**config.mk**
```make
export PLATFORM = asap7
export DESIGN_NAME = fpga_wb_led_regs
export DESIGN_NICKNAME = d
export VERILOG_FILES = /design/src/rtl/fpga_wb_led_regs_pkg.sv /design/src/rtl/fpga_led_blink_timer.sv /design/src/rtl/fpga_wb_led_regs.sv
export SDC_FILE = /design/constraint.sdc
export NUM_CORES = 1
export LEC_CHECK = 0
export BUFFER_PORTS_ARGS = -buffer_cell BUFx4_ASAP7_75t_R
export CAP_MARGIN = 20
export CORE_UTILIZATION = 60
export CORNER = TC
export CTS_BUF_LIST = BUFx4_ASAP7_75t_R BUFx8_ASAP7_75t_R
export CTS_CLUSTER_SIZE = 8
export DETAILED_ROUTE_END_ITERATION = 10
export PLACE_DENSITY = 0.83
export SLEW_MARGIN = 20
export SYNTH_ARGS = -nofsm -noshare
export SYNTH_HDL_FRONTEND = slang
export SYNTH_HIERARCHICAL = 1
export SYNTH_MINIMUM_KEEP_SIZE = 0
export SYNTH_SLANG_ARGS = --single-unit
```
**constraint.sdc**
```tcl
# times in ps, capacitances in fF
create_clock -name WB_CLK -period 360 [get_ports WB_CLK]
set_input_delay 18 -clock WB_CLK [delete_from_list [all_inputs] [get_ports WB_CLK]]
set_output_delay 18 -clock WB_CLK [all_outputs]
set_load 2 [all_outputs]
```
**src/rtl/fpga_wb_led_regs_pkg.sv**
```systemverilog
// rtl/fpga_wb_led_regs_pkg.sv - register map, bit indices and helpers for fpga_wb_led_regs
package fpga_wb_led_regs_pkg;

    localparam int ADR_ID         = 'h00;
    localparam int ADR_REV        = 'h01;
    localparam int ADR_SCRATCH    = 'h02;
    localparam int ADR_LED_CTRL   = 'h03;
    localparam int ADR_PERIOD     = 'h04;
    localparam int ADR_INT_STATUS = 'h05;
    localparam int ADR_INT_EN     = 'h06;

    localparam int LED_R_BIT     = 0;
    localparam int LED_G_BIT     = 1;
    localparam int LED_B_BIT     = 2;
    localparam int LED_BLINK_BIT = 3;

    localparam int INT_WRAP_BIT = 0;

    localparam logic [31:0] DEF_REG_DEFAULT = 32'hFAB_DEF_AC;

    // Replace only the byte lanes whose strobe is set.
    function automatic logic [31:0] byte_merge(input logic [31:0] cur,
                                               input logic [31:0] wr,
                                               input logic [3:0]  be);
        logic [31:0] res;
        res = cur;
        for (int i = 0; i < 4; i++) begin
            if (be[i]) begin
                res[i*8 +: 8] = wr[i*8 +: 8];
            end
        end
        return res;
    endfunction

endpackage

```
**src/rtl/fpga_led_blink_timer.sv**
```systemverilog
// rtl/fpga_led_blink_timer.sv - programmable blink timer producing a phase and a wrap pulse
//
// Ports:
//   clk, rst_n  fabric clock, asynchronous active-low reset
//   period      terminal count; 0 stops the timer
//   period_wr   any write to PERIOD; restarts counter and phase
//   phase       blink phase, toggles on each wrap
//   wrap_pulse  single-cycle, high in the cycle whose closing edge wraps the counter
module fpga_led_blink_timer #(
    parameter int PERIOD_WIDTH = 24
) (
    input  logic                    clk,
    input  logic                    rst_n,
    input  logic [PERIOD_WIDTH-1:0] period,
    input  logic                    period_wr,
    output logic                    phase,
    output logic                    wrap_pulse
);

    logic [PERIOD_WIDTH-1:0] counter;

    // A PERIOD write restarts the timer, so it also masks a coincident wrap.
    assign wrap_pulse = (period != '0) && (counter == period) && !period_wr;

    always_ff @(posedge clk or negedge rst_n) begin
        if (!rst_n) begin
            counter <= '0;
            phase   <= 1'b0;
        end else if (period_wr || (period == '0)) begin
            counter <= '0;
            phase   <= 1'b0;
        end else if (wrap_pulse) begin
            counter <= '0;
            phase   <= ~phase;
        end else begin
            counter <= counter + PERIOD_WIDTH'(1);
        end
    end

endmodule

```
**src/rtl/fpga_wb_led_regs.sv**
```systemverilog
// rtl/fpga_wb_led_regs.sv - Wishbone register responder with RGB LED blink controller
//
// Ports:
//   WB_CLK, WB_RST_n      fabric clock, asynchronous active-low reset
//   WBs_ADR/CYC/STB/WE    Wishbone word address and cycle controls
//   WBs_RD                read indication (WE=0 already implies a read)
//   WBs_BYTE_STB          byte-lane enables for writes
//   WBs_WR_DAT            write data
//   WBs_RD_DAT, WBs_ACK   registered read data and single-cycle acknowledge
//   led_r_o/g_o/b_o       registered LED drives, active-high
//   Interrupt_o           registered level interrupt (blink wrap & enable)
module fpga_wb_led_regs
    import fpga_wb_led_regs_pkg::*;
#(
    parameter int          ADDRWIDTH     = 7,
    parameter int          DATAWIDTH     = 32,
    parameter logic [31:0] ID_VALUE      = 32'hA5BD_0001,
    parameter logic [31:0] REV_VALUE     = 32'h0000_0100,
    parameter logic [31:0] DEF_REG_VALUE = DEF_REG_DEFAULT,
    parameter int          PERIOD_WIDTH  = 24
) (
    input  logic                 WB_CLK,
    input  logic                 WB_RST_n,
    input  logic [ADDRWIDTH-1:0] WBs_ADR,
    input  logic                 WBs_CYC,
    input  logic                 WBs_STB,
    input  logic                 WBs_WE,
    input  logic                 WBs_RD,
    input  logic [3:0]           WBs_BYTE_STB,
    input  logic [DATAWIDTH-1:0] WBs_WR_DAT,
    output logic [DATAWIDTH-1:0] WBs_RD_DAT,
    output logic                 WBs_ACK,
    output logic                 led_r_o,
    output logic                 led_g_o,
    output logic                 led_b_o,
    output logic                 Interrupt_o
);

    logic        unused_rd;
    logic        acc, wr_acc, rd_acc;
    logic        wr_scratch, wr_led_ctrl, wr_period, wr_int_status, wr_int_en;
    logic [31:0] scratch;
    logic [3:0]  led_ctrl;
    logic [PERIOD_WIDTH-1:0] period;
    logic        int_status, int_en, int_clr;
    logic        phase, wrap_pulse;
    logic [DATAWIDTH-1:0] rd_val;

    assign unused_rd = WBs_RD;

    // Holding off qualification while ACK is high guarantees no back-to-back ACKs.
    assign acc    = WBs_CYC & WBs_STB & ~WBs_ACK;
    assign wr_acc = acc & WBs_WE;
    assign rd_acc = acc & ~WBs_WE;

    assign wr_scratch    = wr_acc && (WBs_ADR == ADDRWIDTH'(ADR_SCRATCH));
    assign wr_led_ctrl   = wr_acc && (WBs_ADR == ADDRWIDTH'(ADR_LED_CTRL));
    assign wr_period     = wr_acc && (WBs_ADR == ADDRWIDTH'(ADR_PERIOD));
    assign wr_int_status = wr_acc && (WBs_ADR == ADDRWIDTH'(ADR_INT_STATUS));
    assign wr_int_en     = wr_acc && (WBs_ADR == ADDRWIDTH'(ADR_INT_EN));

    assign int_clr = wr_int_status & WBs_BYTE_STB[0] & WBs_WR_DAT[INT_WRAP_BIT];

    fpga_led_blink_timer #(
        .PERIOD_WIDTH(PERIOD_WIDTH)
    ) u_timer (
        .clk       (WB_CLK),
        .rst_n     (WB_RST_n),
        .period    (period),
        .period_wr (wr_period),
        .phase     (phase),
        .wrap_pulse(wrap_pulse)
    );

    always_comb begin
        rd_val = DEF_REG_VALUE;
        case (WBs_ADR)
            ADDRWIDTH'(ADR_ID):         rd_val = ID_VALUE;
            ADDRWIDTH'(ADR_REV):        rd_val = REV_VALUE;
            ADDRWIDTH'(ADR_SCRATCH):    rd_val = scratch;
            ADDRWIDTH'(ADR_LED_CTRL):   rd_val = DATAWIDTH'(led_ctrl);
            ADDRWIDTH'(ADR_PERIOD):     rd_val = DATAWIDTH'(period);
            ADDRWIDTH'(ADR_INT_STATUS): rd_val = DATAWIDTH'(int_status);
            ADDRWIDTH'(ADR_INT_EN):     rd_val = DATAWIDTH'(int_en);
            default:                    rd_val = DEF_REG_VALUE;
        endcase
    end

    always_ff @(posedge WB_CLK or negedge WB_RST_n) begin
        if (!WB_RST_n) begin
            WBs_ACK    <= 1'b0;
            WBs_RD_DAT <= '0;
            scratch    <= '0;
            led_ctrl   <= '0;
            period     <= '0;
            int_status <= 1'b0;
            int_en     <= 1'b0;
        end else begin
            WBs_ACK <= acc;
            if (rd_acc) begin
                WBs_RD_DAT <= rd_val;
            end
            if (wr_scratch) begin
                scratch <= byte_merge(scratch, WBs_WR_DAT, WBs_BYTE_STB);
            end
            if (wr_led_ctrl && WBs_BYTE_STB[0]) begin
                led_ctrl <= WBs_WR_DAT[3:0];
            end
            if (wr_period) begin
                for (int i = 0; i < PERIOD_WIDTH; i++) begin
                    if (WBs_BYTE_STB[i/8]) begin
                        period[i] <= WBs_WR_DAT[i];
                    end
                end
            end
            if (wr_int_en && WBs_BYTE_STB[0]) begin
                int_en <= WBs_WR_DAT[0];
            end
            // Set has priority over a coincident write-1-to-clear.
            int_status <= (int_status & ~int_clr) | wrap_pulse;
        end
    end

    always_ff @(posedge WB_CLK or negedge WB_RST_n) begin
        if (!WB_RST_n) begin
            led_r_o     <= 1'b0;
            led_g_o     <= 1'b0;
            led_b_o     <= 1'b0;
            Interrupt_o <= 1'b0;
        end else begin
            led_r_o     <= led_ctrl[LED_R_BIT] & (led_ctrl[LED_BLINK_BIT] ? phase : 1'b1);
            led_g_o     <= led_ctrl[LED_G_BIT] & (led_ctrl[LED_BLINK_BIT] ? phase : 1'b1);
            led_b_o     <= led_ctrl[LED_B_BIT] & (led_ctrl[LED_BLINK_BIT] ? phase : 1'b1);
            Interrupt_o <= int_status & int_en;
        end
    end

endmodule

```
Word level (Yosys, flattened, before mapping)
Index checks and enable logic that the tools add are counted.
{ "word_totals": {"reg_bits": 124, "in_bits": 49, "elab_cells": 70} }
{ "op_classes": {"addsub": 1, "eq_ne": 7, "n_mux": 6, "bitwise_logic": 16, "reduce_logical": 22} }
{ "op_table": {"columns": ["cell", "n"], "rows": [
  ["$pmux 32 s7", 1],
  ["$mux 24", 2],
  ["$add 24x1->24 const B", 1],
  ["$eq 24x24->1", 1],
  ["$logic_not 24->1", 1],
  ["$reduce_bool 24->1", 1],
  ["$eq 7x3->1 const B", 3],
  ["$eq 7x2->1 const B", 2],
  ["$reduce_and 2->1", 7],
  ["$and 1x1->1", 11],
  ["$logic_and 1x1->1", 9],
  ["$eq 7x1->1 const B", 1],
  ["$logic_not 7->1", 1],
  ["$not 1->1", 4],
  ["$mux 1", 3],
  ["$reduce_bool 2->1", 1],
  ["$logic_not 1->1", 1],
  ["$logic_or 1x1->1", 1],
  ["$or 1x1->1", 1]
]} }

Longest topological paths before layout
Gate-level depths: netlist of run 1.
{ "logic_depth": {"word_depth": 9, "depth_mapped": 12, "ltp_nobuf": 9} }

Cells and area by module
Netlist of run 1, hierarchy kept.
{ "modules_own_cells": {"columns": ["module", "instances", "cells_each", "area_per_inst_um2"], "rows": [
  ["fpga_wb_led_regs", 1, 481, 70.888],
  ["fpga_led_blink_timer", 1, 148, 23.109]
]} }

Worst setup path after synthesis of run 1
OpenSTA, ideal clock, no wires.
{ "synth_timing": {"path_kind": "register to register", "start": "register u_timer.counter[0]", "end": "register u_timer.counter[23]", "setup_time_ps": 18.5, "arrival_ps": 300.2, "required_time_ps": 341.5, "setup_slack_ps": 41.4, "stages_incl_launch_ff": 7, "cell_sequence": "DFFASRHQNx1 OR5x1 OR4x1 BUFx6f OR4x1 XOR2x2 AND2x4"} }
{ "synth_between": {"elab_chain_len": 5, "word_cells_on_any_way": 6, "cone_classes": "add/sub: 1; eq/ne: 1; mux: 2; reduce/logical: 2"} }
{ "synth_rtl": {"columns": ["item", "line", "source"], "rows": [
  ["start, declared", "fpga_led_blink_timer.sv:20", "logic [PERIOD_WIDTH-1:0] counter;"],
  ["start signal, assigned", "fpga_led_blink_timer.sv:36", "counter <= counter + PERIOD_WIDTH'(1);"],
  ["parallel branches: the longest is 3 deep, another holds $add 24x1->24", null, null],
  ["$mux 24 (*)", "fpga_led_blink_timer.sv:32", "end else if (wrap_pulse) begin"],
  ["$mux 24 (*)", "fpga_led_blink_timer.sv:29", "end else if (period_wr || (period == '0)) begin"]
]} }
Every way passes the cells marked *.
A chain may end at the register's enable or synchronous reset.

Worst setup path after layout of run 1
{ "layout_timing": {"start": "register u_timer.counter[1]", "end": "register u_timer.counter[23]"} }
Same word-level chain as after synthesis.

==> results of run 1 <==
state kept, by name (all words and copies together), names as in the netlist:
signal and flops:
WBs_RD_DAT 32, int_status 1, led_b_o 1, scratch 32
led_g_o 1, led_r_o 1, Interrupt_o 1, u_timer/counter 24
u_timer/phase 1, period 24, WBs_ACK 1, int_en 1
led_ctrl 4
worst max-delay path: stages (launching register included):
cell and delay (ps):
DFFASRHQNx1 78, OR5x1 71, OR4x1 66, OR4x1 50, XOR2x2 37, AND2x4 18
worst min path at each step:
stage	start	end	slack [ps]	cells past startpoint
global placement	WB_RST_n	led_r_o	44	1
CTS	WBs_ADR[2]	WBs_RD_DAT[2]	1	4
floorplan	WB_RST_n	Interrupt_o	-3	0
finish	WBs_ADR[1]	WBs_RD_DAT[0]	4	4
global route	WBs_ADR[1]	WBs_RD_DAT[0]	0.8	4
detailed placement	WB_RST_n	led_g_o	44	1
cells in the mapped netlist (2+ instances only):
master,instances
AND2x2,9
AND3x1,32
AND3x2,2
AND4x1,19
AO21x1,34
AO32x1,6
AOI22x1,36
BUFx2,17
BUFx3,7
BUFx6f,8
DFFASRHQNx1,124
INVx1,107
NAND2x1,41
NAND3x1,2
NOR2x1,14
NOR3x1,3
OA211x2,10
OA21x2,37
OA31x2,3
OAI21x1,7
OR2x2,9
OR3x1,35
OR4x1,22
OR4x2,2
OR5x1,9
TIEHIx1,2
XNOR2x2,23
XOR2x2,4
kinds of logic after synthesis:
family / Yosys count
xor+xnor: 28
flops: 124
buf+inv: 139
compound gates: 136
simple gates: 200
other cells: 2
layout by cell type (no fill, tap or decap), types with 2 or more instances in the layout:
cell type | synthesis | routed
DFFASRHQNx1 | 124 | 124
TIEHIx1 | 2 | 124
INVx1 | 107 | 107
BUFx4 | 0 | 88
BUFx2 | 17 | 79
NAND2x1 | 41 | 41
OA21x2 | 37 | 37
AOI22x1 | 36 | 36
OR3x1 | 35 | 35
AO21x1 | 34 | 34
AND3x1 | 32 | 32
XNOR2x2 | 23 | 23
OR4x1 | 22 | 22
AND4x1 | 19 | 19
BUFx8 | 0 | 19
BUFx3 | 7 | 19
NOR2x1 | 14 | 14
OA211x2 | 10 | 10
OR2x2 | 9 | 9
AND2x2 | 9 | 9
OR5x1 | 9 | 9
OAI21x1 | 7 | 7
AO32x1 | 6 | 6
INVx2 | 0 | 5
BUFx6f | 8 | 4
XOR2x2 | 4 | 4
NOR3x1 | 3 | 3
OA31x2 | 3 | 3
INVx3 | 0 | 3
NAND3x1 | 2 | 2
OR4x2 | 2 | 2
AND3x2 | 2 | 2
power groups by stage:
stage	sequential [mW]	combinational (mW)	clock (mW)
after detailed placement	0.309	0.130	0
after global routing	0.303	0.152	0.369
after global placement	0.308	0.128	0
after floorplan	0.308	0.0764	0
after CTS	0.302	0.142	0.355
final	0.302	0.145	0.355
routing by layer:
metal | up-vias | track usage (%)
M7 | - | 0
M6 | 0 | 0
M5 | 0 | 4.23
M4 | 83 | 3.26
M3 | 648 | 25.9
M2 | 3962 | 27.3
M1 | 2612 | -
repair_timing:
action / in CTS / in global routing
hold buffers: 77 / 2
endpoints found under the setup margin: 0 / 0
setup buffers: 0 / 0
hold endpoints to repair: 116 / 2
area by class of cell:
| cell class | instances | share of cell area [%] |
|---|---|---|
| clock inverters | 8 | 0.424 |
| inverters | 107 | 3.89 |
| tie cells | 124 | 4.51 |
| well taps | 92 | 2.23 |
| multi-input cells | 364 | 32.6 |
| flip-flops and latches | 124 | 39.1 |
| clock buffers | 23 | 3.10 |
| repair buffers | 188 | 14.2 |
==> key figures, run 1 <==
Global routing
  • Global-route usage over all layers: approximately an eighth
  • Remaining Overflow, GRT: 0
  • Vias in the first global route: between 6,000 and 7,000
  • Largest net degree at the start of global routing: 54
  • First-pass GRT wire length: 3330 um

Power and ir drop
  • Comb pwr share: 18.1%
  • PwrDens: roughly 6700 nW/um^2
  • Pleak: between 90 and 100 nW
  • P_sw: 238 uW
  • Clock Power Share: between 40% and 50%
  • Sequential group share of total power: approximately 38%
  • Overall Power: 803 uW
  • Worst vdd ir: ~2700 uV
  • Internal: 565 uW
  • Sw frac: between 20% and 30%

Timing
  • RSZ-0062 raised after global routing: false
  • Clk_skew: roughly 4.2 ps
  • Hold Worst Slack: 4.31 ps
  • Slew Limit Headroom: roughly 48%
  • Setup WS post-layout: ~22 ps
  • # setup viols final: 0
  • Slew at the pin closest to its max-slew limit: about 170 ps
  • Min cycle time layout: about 340 ps
  • Final hold violation count: 0
  • Tcrit/Tclk final: a little over nine tenths
  • Max-slew violation count: 0
  • Sum Neg Setup Slack: 0 ps
  • Fmax: between 2000 and 3000 MHz

Floorplanning
  • # rows: 46
  • Initial Util: about three fifths
  • Die Width: ~15 um
  • I/O Pins: 86
  • Die height: roughly 15 um
  • Die area: roughly 210 sq um
  • Core Region: approximately 150 sq um

Synthesis
  • Area fraction of the dominant cell type after synthesis: between 50 and 60%
  • Register area share after synthesis: 50.0%
  • Simple-gate share of the synthesized area: approximately a fifth
  • Ys Warns: 33
  • Async SR Flop Fraction: 100%
  • Post-synthesis xor/xnor area fraction: 4.79%
  • Area share of fa/ha/maj cells after synthesis: 0%
  • Ranking of synthesized cells by area: DFFASRHQNx1 (50%), AOI22x1 (5.6%), INVx1 (5.0%), OA21x2 (4.0%), XNOR2x2 (3.9%)
  • Avg Inst Size Synth: 0.149 sq um
  • Largest family of logic cells by synthesized area: simple AND/OR/NAND/NOR gates
  • Dominant cell type by area after synthesis: DFFASRHQNx1
  • Synthesized area: 94.0 sq um
  • Syn Inst Count: between 600 and 700
  • Post-synthesis compound-gate area fraction: between 10% and 20%
  • Post-synth top flop: DFFASRHQNx1
  • Seq cells post-synth: approximately 120
  • Synth cell types: 33

Finish
  • Fin area: ~120 sq um
  • Synthesis-to-finish area growth: 28.1%
  • Multi-input logic area: roughly 40 sq um
  • Final core utilization: between 70 and 80%
  • Share of cells above drive strength 1: between 30% and 40%
  • # diodes: 0
  • Fin nets: approximately 1,000
  • Sequential cell area: roughly 47 sq um
  • Non-filler cells in the finished layout: between 1,000 and 1,500
  • Fillcell total: 663

Worst setup path
  • FF-to-FF path depth: 5
  • Req. time, crit path: 422 ps
  • Critical Path End Type: flop
  • CP Class: flop to flop
  • Worst r2r src: u_timer/counter[1]
  • Max Fanout on Critical Path: 9
  • Worst R2R Setup Slack: roughly 22 ps
  • RR Endpoint: u_timer/counter[23]
  • Critical Path Sink: u_timer/counter[23]
  • Critical path startpoint category: flop
  • Critical Path Start: u_timer/counter[1]
  • Crit path DAT: 400 ps

Clock network
  • CTS tree: done
  • Clock sinks: ~120
  • H-tree levels: 4
  • Num CTS Buffers: 17
  • Post-CTS Resized: 0
  • Clock Latency Late Sink: a little under 80 ps
  • Clock Pin Slew Worst Setup and Hold Paths: around 15 ps
  • CTS Root Cell: BUFx4
  • Clk buf depth: 2

Place
  • Dpl cell area: approximately 110 sq um
  • Placed instance count: slightly above 900
  • RePlAce Congestion: 0.572
  • IO Port Bufs: 84
  • Detail Placement HPWL: ~1500 um
  • Dpl ws: roughly 24 ps

Hold path
  • HP Class: primary input to flop

Route
  • DR top layer: M5
  • Drt pass-1 iters: 4
  • Via density: about 7.1
  • 1st-iter DRT viols: 228
  • M4 wire length: ~280 um
  • DR vias: between 7,000 and 8,000
  • DRC errors left: 0
  • WL M2: roughly 660 um
  • Final ANT Viol Nets: 0
  • Final wirelength: ~2100 um
  • M3 wire length: between 1000 and 1500 um
  • WL/cell: between 2 and 2.5 um

Job
  • Number of max-cap violations: 0

Outcome
  • Status: completed
Power figures use the tool's default switching activity.
==> run 2, diff against run 1 <==
--- a/config.mk
+++ b/config.mk
@@ -5,14 +5,15 @@
 export SDC_FILE = /design/constraint.sdc
 export NUM_CORES = 1
 export LEC_CHECK = 0
+export ABC_AREA = 1
 export BUFFER_PORTS_ARGS = -buffer_cell BUFx4_ASAP7_75t_R
 export CAP_MARGIN = 20
-export CORE_UTILIZATION = 60
+export CORE_UTILIZATION = 61
 export CORNER = TC
 export CTS_BUF_LIST = BUFx4_ASAP7_75t_R BUFx8_ASAP7_75t_R
 export CTS_CLUSTER_SIZE = 8
 export DETAILED_ROUTE_END_ITERATION = 10
-export PLACE_DENSITY = 0.83
+export PLACE_DENSITY = 0.84
 export SLEW_MARGIN = 20
 export SYNTH_ARGS = -nofsm -noshare
 export SYNTH_HDL_FRONTEND = slang
==> key figures, run 2 <==
Route
  • Final wirelength: about 2000 um
  • DR vias: 7,393
  • M3 wire length: between 1000 and 1500 um
  • WL/cell: between 1.5 and 2 um
  • Via density: about 6.2
  • WL M2: approximately 730 um
  • 1st-iter DRT viols: 130
  • DR top layer: M5
  • DRC errors left: 0
  • Drt pass-1 iters: 4
  • M4 wire length: ~180 um
  • Final ANT Viol Nets: 0

Finish
  • Commonest non-fill, non-tap cells in the layout: INVx1 (150), DFFASRHQNx1 (124), TIEHIx1 (124)
  • # diodes: 0
  • Top flop regs: WBs_RD_DAT: 32 flops, scratch: 32 flops
  • Fin area: approximately 140 sq um
  • Multi-input logic area: between 50 and 60 sq um
  • Fin nets: about 1,100
  • Fillcell total: 828
  • Share of cells above drive strength 1: around 29%
  • Most common cell after layout, fill and taps aside: INVx1
  • Synthesis-to-finish area growth: 23.7%
  • Sequential cell area: roughly 47 sq um

Synthesis
  • Post-synth top flop: DFFASRHQNx1
  • Syn Inst Count: a little under 800
  • Area fraction of the dominant cell type after synthesis: a little over two fifths
  • Most frequent cells after synthesis: INVx1 (150), DFFASRHQNx1 (124), NAND2x1 (108)
  • Async SR Flop Fraction: 100%
  • Seq cells post-synth: around 120
  • Synthesized area: between 100 and 150 sq um
  • Ranking of synthesized cells by area: DFFASRHQNx1 (42%), NAND2x1 (8.5%), NOR2x1 (8.4%), OAI21x1 (7.7%), INVx1 (5.9%)
  • Register area share after synthesis: a little over two fifths
  • Dominant cell type by area after synthesis: DFFASRHQNx1
  • Synth cell types: 29
  • Ys Warns: 33
  • Avg Inst Size Synth: between 0.1 and 0.15 sq um
  • Most frequent cell after synthesis: INVx1

Floorplanning
  • # rows: 49
  • Die Width: 15.5 um
  • I/O Pins: 86
  • Core Region: ~180 sq um
  • Initial Util: between 60% and 70%
  • Die height: 15.5 um
  • Die area: about 240 sq um

Clock network
  • Clk buf depth: 2
  • Num CTS Buffers: 17
  • CTS Root Cell: BUFx4
  • CTS tree: done
  • H-tree levels: 4
  • Post-CTS Resized: 0
  • Clock sinks: around 120
  • Clock Pin Slew Worst Setup and Hold Paths: roughly 18 ps
  • Clock Latency Late Sink: between 70 and 80 ps

Power and ir drop
  • Worst vdd ir: roughly 2900 uV
  • Pleak: 110 nW
  • PwrDens: ~6000 nW/um^2

Worst setup path
  • RR Endpoint: u_timer/counter[23]
  • Worst r2r src: WBs_ACK
  • Critical Path End Type: flop
  • Critical Path Sink: u_timer/counter[23]
  • Worst R2R Setup Slack: 36 ps
  • Crit path DAT: 382 ps
  • FF-to-FF path depth: 10
  • Critical path startpoint category: flop
  • CP Class: flop to flop
  • Req. time, crit path: 418 ps
  • Critical Path Start: WBs_ACK
  • Max Fanout on Critical Path: 19

Global routing
  • Remaining Overflow, GRT: 0
  • Vias in the first global route: ~7,000
  • Global-route usage over all layers: 10.8%
  • Largest net degree at the start of global routing: a little under 80
  • First-pass GRT wire length: about 3300 um

Place
  • Detail Placement HPWL: between 1000 and 1500 um
  • Dpl ws: a little over 40 ps
  • RePlAce Congestion: 0.575
  • Dpl cell area: between 100 and 150 sq um
  • IO Port Bufs: 84

Job
  • Number of max-cap violations: 0

Timing
  • Min cycle time layout: about 320 ps
  • RSZ-0062 raised after global routing: false
  • Slew Limit Headroom: 26.2%
  • # setup viols final: 0
  • Tcrit/Tclk final: 90.0%
  • Clk_skew: ~5.3 ps
  • Fmax: 3090 MHz
  • Sum Neg Setup Slack: 0 ps
  • Final hold violation count: 0
  • Slew at the pin closest to its max-slew limit: about 240 ps
  • Hold Worst Slack: about 2.8 ps
  • Max-slew violation count: 0
  • Setup WS post-layout: 35.9 ps

Hold path
  • HP Class: primary input to flop

Outcome
  • Status: completed
## run 2: layer usage
metal  GRT usage, %  vias up
M4             2.27       67
M1                -     2872
M5             3.56        0
M2             24.2     4066
M6                0        0
M7                0        -
M3             22.6      388
## run 2: area by class of cell
class	instances	area share, %
multi-input combinational	491	40.0
sequential	124	34.2
timing repair buffer	177	11.6
inverter	151	4.82
tie	124	3.95
clock buffer	19	2.37
tap	98	2.08
clock inverter	13	0.955
## run 2: critical path, cell delays in order (launching register included)
cell         delay [ps]
DFFASRHQNx1          65
NAND2x1              26
NOR2x1               22
AND2x4               24
AND2x2               19
INVx1                11
OAI21x1              22
INVx1                21
OAI21x1              29
BUFx6f               38
NOR2x1               17
## run 2: power by group
group / total (mW) / switching (mW) / internal (mW)
combinational: 0.163 / 0.0923 / 0.0704
sequential: 0.296 / 0.00852 / 0.288
clock: 0.362 / 0.172 / 0.189
total: 0.821 / 0.273 / 0.548
## run 2: worst min-delay path by stage
| stage | from | endpoint | slack, ps | cells after the start |
|---|---|---|---|---|
| after floorplan | WB_RST_n | Interrupt_o | -3 | 0 |
| after CTS | WBs_BYTE_STB[3] | scratch[31] | 0.6 | 4 |
| after detailed placement | WB_RST_n | scratch[5] | 44 | 1 |
| final | WBs_BYTE_STB[3] | scratch[28] | 3 | 4 |
| after global routing | WBs_WR_DAT[13] | period[13] | 0.5 | 5 |
| after global placement | WB_RST_n | u_timer/counter[4] | 45 | 1 |
## run 2: per-stage QoR
step	utilization [%]	instances	total power, mW
2_1_floorplan	-	912	0.397
3_3_place_gp	71.2	1083	0.449
3_5_place_dp	71.4	1085	0.450
4_1_cts	77.1	1195	0.823
5_1_grt	77.2	1197	0.845
6_report	77.2	1197	0.821
## run 2: what timing repair did
action                    in CTS  in global routing
setup buffers                  0                  0
hold endpoints to repair     111                  4
hold buffers                  78                  2
## run 2: kinds of logic (layout without fill, tap and decap cells)
kind of cell / count (synthesis) / after routing / synth area share (%)
AOI/OAI and AO/OA: 141 / 141 / 14.9
xor gates and xnor gates: 46 / 46 / 6.66
buffers and inverters: 173 / 360 / 8.08
DFF: 124 / 124 / 42.3
other: 2 / 124 / 0.0788
and+or+nand+nor: 304 / 304 / 27.9
